==> src/rtl/g16_inv_pipe.sv <==
// g16_inv_pipe: two-stage GF(16) inverter (normal basis) with valid/ready
// handshake and sideband tag. S1 holds the split nibble and the GF(4)
// inverse d; S2 holds the final inverse. done_cnt counts output transfers.
module g16_inv_pipe #(
   parameter int unsigned TAG_W = 4
) (
   input  logic             clk,
   input  logic             rst,
   input  logic             in_valid,
   output logic             in_ready,
   input  logic [3:0]       sq_scl_in,
   input  logic [3:0]       prod_in,
   input  logic [TAG_W-1:0] tag_in,
   output logic             out_valid,
   input  logic             out_ready,
   output logic [3:0]       inv_out,
   output logic [TAG_W-1:0] tag_out,
   output logic [7:0]       done_cnt
);

   // GF(4) square in normal basis is a bit swap; inverse equals square.
   function automatic logic [1:0] gf4_sq(input logic [1:0] g);
      return {g[0], g[1]};
   endfunction

   // Multiply by the norm constant N.
   function automatic logic [1:0] gf4_scl_n(input logic [1:0] g);
      return {g[0], g[1] ^ g[0]};
   endfunction

   function automatic logic [1:0] gf4_mul(input logic [1:0] u, input logic [1:0] v);
      logic e;
      e = (u[1] ^ u[0]) & (v[1] ^ v[0]);
      return {(u[1] & v[1]) ^ e, (u[0] & v[0]) ^ e};
   endfunction

   logic             s1_valid;
   logic [1:0]       s1_a;
   logic [1:0]       s1_b;
   logic [1:0]       s1_d;
   logic [TAG_W-1:0] s1_tag;
   logic             s2_valid;

   logic [3:0]       x;
   logic [1:0]       a;
   logic [1:0]       b;
   logic [1:0]       c;
   logic [1:0]       d;
   logic             s2_open;
   logic             accept;

   // First half of the inversion plus handshake decode.
   always_comb begin
      x        = sq_scl_in ^ prod_in;
      a        = x[3:2];
      b        = x[1:0];
      c        = gf4_scl_n(gf4_sq(a ^ b)) ^ gf4_mul(a, b);
      d        = gf4_sq(c);
      s2_open  = !s2_valid || out_ready;
      in_ready = !rst && (!s1_valid || s2_open);
      accept   = in_valid && in_ready;
   end

   // Stage 1: capture operand on acceptance, empty when S2 takes it.
   always_ff @(posedge clk) begin
      if (rst) begin
         s1_valid <= 1'b0;
         s1_a     <= '0;
         s1_b     <= '0;
         s1_d     <= '0;
         s1_tag   <= '0;
      end else if (accept) begin
         s1_valid <= 1'b1;
         s1_a     <= a;
         s1_b     <= b;
         s1_d     <= d;
         s1_tag   <= tag_in;
      end else if (s2_open) begin
         s1_valid <= 1'b0;
      end
   end

   // Stage 2: load from S1 when empty or draining; hold while stalled.
   always_ff @(posedge clk) begin
      if (rst) begin
         s2_valid <= 1'b0;
         inv_out  <= '0;
         tag_out  <= '0;
      end else if (s2_open) begin
         s2_valid <= s1_valid;
         if (s1_valid) begin
            inv_out <= {gf4_mul(s1_d, s1_b), gf4_mul(s1_d, s1_a)};
            tag_out <= s1_tag;
         end
      end
   end

   assign out_valid = s2_valid;

   // Count output transfers, wrapping naturally at 8 bits.
   always_ff @(posedge clk) begin
      if (rst) begin
         done_cnt <= '0;
      end else if (s2_valid && out_ready) begin
         done_cnt <= done_cnt + 8'd1;
      end
   end

endmodule
==> config.mk <==
export PLATFORM = ihp-sg13g2
export DESIGN_NAME = g16_inv_pipe
export DESIGN_NICKNAME = d
export VERILOG_FILES = /design/src/rtl/g16_inv_pipe.sv
export SDC_FILE = /design/constraint.sdc
export NUM_CORES = 1
export LEC_CHECK = 0
export ABC_AREA = 1
export BUFFER_PORTS_ARGS = -buffer_cell sg13g2_buf_2
export CELL_PAD_IN_SITES_DETAIL_PLACEMENT = 1
export CELL_PAD_IN_SITES_GLOBAL_PLACEMENT = 1
export CORE_UTILIZATION = 42
export CTS_CLUSTER_DIAMETER = 120
export CTS_CLUSTER_SIZE = 5
export DETAILED_ROUTE_END_ITERATION = 6
export PLACE_DENSITY_LB_ADDON = 0.12
export SLEW_MARGIN = 15
export SYNTH_ARGS = -nofsm -noshare
export SYNTH_HDL_FRONTEND = slang
export SYNTH_SLANG_ARGS = --single-unit
==> constraint.sdc <==
create_clock -name clk -period 1.05 [get_ports clk]
set_input_delay 0.1575 -clock clk [delete_from_list [all_inputs] [get_ports clk]]
set_output_delay 0.1575 -clock clk [all_outputs]
set_load 0.02 [all_outputs]
# Yosys cells after proc, flatten, opt, wreduce, memory -nomap -nowiden
# Index checks and enable logic that the tools add are counted.
[word_totals] input_bits=16 wordCells=46 register_bits=28 output_inout_bits=18
[classes] n_mux=2 n_addsub=1 n_reduce_logical=10 bitwise=24
[op_table] op="1-bit XOR" count=12
[op_table] op="1-bit bitwise AND" count=9
[op_table] op="8-bit by 1-bit adder with 8-bit output (second input constant)" count=1
[op_table] op="2-bit XOR" count=2
[op_table] op="4-bit XOR" count=1
[op_table] op="1-bit logical AND" count=3
[op_table] op="1-bit zero test" count=3
[op_table] op="1-bit logical OR" count=2
[op_table] op="1-bit two-way mux" count=2
[op_table] op="2-bit AND reduction" count=1
[op_table] op="2-bit nonzero test" count=1

# Longest topological paths before layout
# Gate-level depths: netlist of the first run.
[logic_depth] word_depth=6 depth_mapped=7 ltp_nobuf=7

# Worst setup path before layout of the first run
# No wires, ideal clock.
[synth_path] path_kind="register to register" start="register s2_valid, in the netlist out_valid" end="register done_cnt[7]" path_slack_ns=0.109 synth_period_minus_slack_ns=0.941 path_stages_with_launch=8 path_buffers=0 t_required_ns=0.931 setup_ns=0.119 arrival_time_ns=0.822 path_cell_list="dfrbpq_1 > nand2_2 > nor2_2 > nand3_1 > nor2b_2 > nand2_2 > nand2b_2 > nor2b_2"
[synth_via] elab_chain_len=1
[synth_lines] item="from (decl)" line="42" rtl="logic s2_valid;"
[synth_lines] item="from (signal assigned)" line="90" rtl="s2_valid <= s1_valid;"
[synth_lines] item="1-bit logical AND" line="104" rtl="end else if (s2_valid && out_ready) begin"
[synth_lines] item="to (signal assigned)" line="105" rtl="done_cnt <= done_cnt + 8'd1;"
[synth_lines] item="to (decl)" line="18" rtl="output logic [7:0] done_cnt"
# No other way between the ends.
# A chain may end at the register's enable or synchronous reset.

# Final worst setup path of the first run
[layout_path] start="register done_cnt[0]" end="register done_cnt[7]"
[layout_via] elab_chain_len=1
[layout_lines] item="8-bit by 1-bit adder with 8-bit output" line="105"
# No other way between the ends.

==> results.toml, run 1 <==
[logic_synthesis]
synth_top_area_share_pct = 54.6
synth_comb_area_leader = "simple AND/OR/NAND/NOR gates"
synth_area_sq_um = 2510
synthMuxAreaShare_pct = 0
yosys.area_share.simple_pct = 21.2
synthCells = 160
avgSynthCellArea_sq_um = 15.7
synth.distinct_cells = 19
synth_xor_area_share_pct = 6.35
synth_compound_area_share_pct = 11.6
yosys_warnings = 1
ys_seq_area_share_pct = 54.6
post-synth-top-area-cell = "dfrbpq_1"
synth_area_leaders = "dfrbpq_1, o21ai_1, nand2_1, nand3_1, a21oi_1"
ys_seq_elements = 28

[cts]
htreeDepth = 2
cts_num_sinks = 28
hold_buffers = 0
clk_latency_ps = 200
cts_tree = "done"
cts_buffers = 5
path_clk_slew_ps = 50
cts_max_path_buffers = 2
root_buffer = "buf_4"

[grt]
grt_pass1_vias = 1258
grt-ovfl-total = 0
grt_pass1_wl_um = 7690
grt_usage_pct = 5.56
antenna_found_initial = 0
grt_max_degree = 9

[timing]
finalCriticalPeriod_ps = 944
fin_tns_setup_ps = 0
slew_violations = 0
timing.fmax_mhz = 1060
skew_ps = 2.75
setup_viol_count_final = 0
rsz0062_at_grt = "false"
setup_ws_ps = 106
hold_violations = 0
drv_fanout = 0
finalCritPeriodShare_pct = 89.9
whs_ps = 94.6
max_slew.worst_pin.slew_ps = 173
relSlewSlack_pct = 93.1

[cells_and_area]
drive_gt1_share_pct = 20.7
area_growth_syn_to_layout_pct = 24.7
fillerInstances = 430
postLayoutCoreUtil_pct = 54.0
antenna_cells = 0
nets = 250

[power]
p_leak_nw = 154
ir_drop_v = 0.00377
powerDensity_nw_per_um2 = 667

[placement]
dp_hpwl_um = 3870
gpl.final_weighted_congestion = 0.491
numPortBuffers = 33
dp_slack_ps = 2.17

[floorplanning]
dieArea_sq_um = 12600
core_area_sq_um = 5810
ios = 34
die_y_um = 112
nWellTaps = 0
die-width_um = 112
floorplan.initialDensity_pct = 43.3
rows = 20

[critical_path]
rr_endpoint = "done_cnt[7]"
crit_chain = "nand2_1, nor2_2, nand3_1, nor2b_2, nand2_2, nand2b_2, nor2b_2"
r2r_cells = 7
slowest_stage = "dfrbpq_1"
critPathMaxStageDelay_ps = 210
regToRegSetupSlack_ps = 110
cp-end-kind = "register"
arrival_ps = 1030
rr_startpoint = "done_cnt[0]"
critPathLaunch = "done_cnt[0]"
crit_fanout = 4
cp-endpoint = "done_cnt[7]"
path_common_cell = "nor2b_2"
startpoint_type = "register"
required_ps = 1130
path_class = "reg2reg"

[routing]
first_pass_iters = 4
vias_per_cell = 4.90
dr.first_iter.drc_count = 48
ant_nets = 0
routedWlPerCell_um = 19.9
drc = 0
finalWirelength_um = 4620
vias = 1137

[run_status]
status = "finished clean"

[hold_path]
hold_path.class = "in2reg"

[job]
maxCapViolCount = 0
-- worst max-delay path: cells and delay by family (launching register included) --
kind	cells	cell delay, ps
flops	1	210
simple gates	7	610
-- synthesized netlist by cell type, drive strengths merged --
cell type   n
dfrbpq     28
nand2      22
inv        20
o21ai      19
nand3      14
nor2       14
a21oi      13
xnor2       8
nor3        6
buf         5
nor2b       5
xor2        3
and2        1
nand2b      1
tiehi       1
-- layout make-up --
class,instances,area (sq um),share of cell area (%)
tie cells,28,203,6.49
inverters,20,109,3.47
repair buffers,45,388,12.4
multi-input cells,106,987,31.5
clock buffers,5,72.6,2.32
flip-flops and latches,28,1370,43.8
-- state kept, by name, summed over array words and instances (netlist names) --
name       cells
tag_out        4
s1_a           2
s1_valid       1
s1_tag         4
done_cnt       8
s1_b           2
inv_out        4
s1_d           2
out_valid      1
-- per-layer routing --
| layer | track usage, % | wire length [um] | vias up |
|---|---|---|---|
| Metal2 | 15.8 | 2800 | 473 |
| Metal1 | - | - | 656 |
| Metal5 | 0 | 0 | - |
| Metal3 | 7.54 | 1750 | 8 |
| Metal4 | 0 | 60 | 0 |
-- placed cells by master (no fill, tap or decap) --
| master | n |
|---|---|
| a21oi_1 | 13 |
| and2_1 | 1 |
| buf_1 | 11 |
| buf_2 | 34 |
| buf_4 | 5 |
| dfrbpq_1 | 27 |
| dfrbpq_2 | 1 |
| inv_1 | 20 |
| nand2_1 | 19 |
| nand2_2 | 3 |
| nand2b_2 | 1 |
| nand3_1 | 14 |
| nor2_1 | 13 |
| nor2_2 | 1 |
| nor2b_1 | 2 |
| nor2b_2 | 3 |
| nor3_1 | 6 |
| o21ai_1 | 19 |
| tiehi | 28 |
| xnor2_1 | 8 |
| xor2_1 | 3 |
-- cell families (layout without fill, tap and decap cells) --
kind of cell | count (synthesis) | count (layout)
AOI/OAI and AO/OA | 32 | 32
xor gates and xnor gates | 11 | 11
buffers and inverters | 25 | 70
DFF | 28 | 28
other | 1 | 28
and+or+nand+nor | 63 | 63
-- worst min path at each step --
stage                 endpoint        from  slack (ps)  cells after the start
floorplan            s1_tag[0]   tag_in[0]         270                      2
global placement    tag_out[2]  tag_out[2]         280                      2
detailed placement  tag_out[2]  tag_out[2]         280                      2
CTS                    s1_d[0]         rst          90                      2
global route           s1_d[0]         rst          90                      2
finish                 s1_d[0]         rst          90                      2
-- metrics by stage --
stage                     instances  total power [W]  area (sq um)
final                           232          0.00209          3130
after global routing            232          0.00217          3130
after CTS                       230          0.00210          3110
after detailed placement        224          0.00171          3030
after global placement          224          0.00171          3030
after floorplan                 187          0.00165          2710
-- power breakdown --
group          switching (W)  internal [W]  total, W
clock               0.000218      0.000176  0.000395
sequential         0.0000226       0.00150   0.00152
combinational       0.000106     0.0000692  0.000175
-- timing repair --
| action | in CTS | in global routing |
|---|---|---|
| setup endpoints to repair | 1 | 10 |
| setup buffers | 1 | 2 |
| gates cloned | 0 | 0 |
| pin swaps | 1 | 2 |
| resized for setup | 0 | 2 |
| hold endpoints to repair | 0 | 0 |
Note: power is estimated with default switching activity, not from simulation.
==> run 2, diff against run 1 <==
- ABC_AREA: 1 -> default
- CORE_UTILIZATION: 42 -> 43
==> run 2 against run 1 <==
Against the previous run:
- fmax decreased by 3.2%
- largest power group unchanged
- via count decreased by 0.44%
- flip-flop and latch count unchanged
- final cell count decreased by 7.3%
- die area increased by 1.7%
- sequential share of layout area decreased by 1.0 points
- setup slack got worse by 32 ps
- register-to-register slack got worse by 30 ps
- hold slack improved by 14 ps
- synthesized cell count decreased by 6.9%
==> results.toml, run 2 <==
[logic_synthesis]
synth_compound_area_share_pct = 7.99
synth_flop_cell = "dfrbpq_1"
synth.distinct_cells = 27
synth_area_sq_um = 2630
synthMuxAreaShare_pct = 6.27
synth_top_area_share_pct = 52.1
avgSynthCellArea_sq_um = 17.7
synth_area_leaders = "dfrbpq_1, mux2_1, xor2_1, nor2_1, nand2_1"
synthCells = 149
synth_most_common_cell = "dfrbpq_1"
synth_comb_area_leader = "simple AND/OR/NAND/NOR gates"
ys_seq_area_share_pct = 52.1
yosys.area_share.simple_pct = 22.7
ys_seq_elements = 28
synthTopCellsByCount = "dfrbpq_1, nor2_1, nand2_1"
post-synth-top-area-cell = "dfrbpq_1"
synth_xor_area_share_pct = 7.71
yosys_warnings = 1

[routing]
vias = 1132
ant_nets = 0
routedWlPerCell_um = 21.7
finalWirelength_um = 4660
vias_per_cell = 5.27
first_pass_iters = 4
dr.first_iter.drc_count = 27
drc = 0

[cts]
clk_latency_ps = 200
htreeDepth = 2
cts_resized = 0
cts_setup_buffers = 0
root_buffer = "buf_4"
cts_num_sinks = 28
hold_buffers = 0
path_clk_slew_ps = 50
cts_max_path_buffers = 2
cts_buffers = 5
cts_tree = "done"

[floorplanning]
ios = 34
rows = 20
die_y_um = 113
floorplan.initialDensity_pct = 44.8
nWellTaps = 0
dieArea_sq_um = 12800
die-width_um = 113
core_area_sq_um = 5880

[critical_path]
slowest_stage = "and4_2"
path_class = "reg2reg"
critPathMaxStageDelay_ps = 260
cp-end-kind = "register"
cp_top_family = "simple AND/OR/NAND/NOR gates"
startpoint_type = "register"
required_ps = 1130
crit_fanout = 6
crit_chain = "and4_2, nand4_1, xor2_1, nor2_1"
arrival_ps = 1050
path_buf_inv = 0

[placement]
placed_cells = 210
dp_hpwl_um = 3800
numPortBuffers = 33
gpl.final_weighted_congestion = 0.541

[cells_and_area]
drive_gt1_share_pct = 19.5
finalNonFillerCells = 215
top_register = "done_cnt"
layout_common_cells = "buf_2, dfrbpq_1, tiehi"
nets = 233
area_growth_syn_to_layout_pct = 21.7
final_common_cell = "buf_2"
largest_register_ff_count = 8
antenna_cells = 0

[power]
powerDensity_nw_per_um2 = 668
p_leak_nw = 157
ir_drop_v = 0.00305

[grt]
grt_pass1_wl_um = 7700
grt_max_degree = 9
grt_usage_pct = 5.55
grt-ovfl-total = 0
antenna_found_initial = 0
grt_pass1_vias = 1278

[timing]
slew_violations = 0
rsz0062_at_grt = "false"
hold_violations = 0
finalCritPeriodShare_pct = 92.9
relSlewSlack_pct = 89.7
setup_viol_count_final = 0
fin_tns_setup_ps = 0
finalCriticalPeriod_ps = 975
skew_ps = 2.89
max_slew.worst_pin.slew_ps = 259
drv_fanout = 0
timing.fmax_mhz = 1030

[job]
maxCapViolCount = 0

[hold_path]
hold_path.class = "in2reg"

[run_status]
status = "finished clean"
[run 2: final cells by class]
class | instances | area [sq um]
fill | 420 | 2670
multi-input combinational | 110 | 1180
sequential | 28 | 1370
timing repair buffer | 42 | 368
clock buffer | 5 | 72.6
inverter | 2 | 10.9
tie | 28 | 203
[run 2: kinds of logic (layout without fill, tap and decap cells)]
family,after synthesis,in the layout
buffers and inverters,10,49
muxes,9,9
other,1,28
DFF,28,28
and+or+nand+nor,67,67
AOI/OAI and AO/OA,20,20
xor gates and xnor gates,14,14
[run 2: final timing paths]
kind,slack [ps],endpoint,cells after the start,start
setup / recovery,70,done_cnt[7],4,out_valid
setup reg to reg,70,done_cnt[7],4,out_valid
hold / removal,110,out_valid,2,rst
hold reg to reg,300,tag_out[3],2,s1_tag[3]
[run 2: power by group]
part | switching, W | internal (W) | total (W)
Combinational | 0.000111 | 0.000109 | 0.000220
Sequential | 0.0000325 | 0.00150 | 0.00154
Clock | 0.000209 | 0.000176 | 0.000385
[run 2: routing by layer]
layer   part of all wire [%]  vias to the layer above  track usage [%]  wire (um)
Metal1                     -                      636                -          -
Metal3                    45                        4             8.77       2090
Metal4                  0.39                        0                0         18
Metal5                     0                        -                0          0
Metal2                    55                      492             14.0       2550
[run 2: metrics by stage]
| step | instance area [sq um] | utilization [%] | setup slack, ps | total power (W) | hold slack (ps) |
|---|---|---|---|---|---|
| floorplan | 2830 | - | 67.4 | 0.00170 | 261 |
| global route | 3210 | 54.5 | 4.11 | 0.00223 | 97.5 |
| detailed placement | 3130 | 53.2 | 53.0 | 0.00178 | 291 |
| CTS | 3200 | 54.5 | 42.6 | 0.00216 | 102 |
| finish | 3210 | 54.5 | 74.6 | 0.00214 | 109 |
| global placement | 3130 | 53.2 | 106 | 0.00177 | 282 |
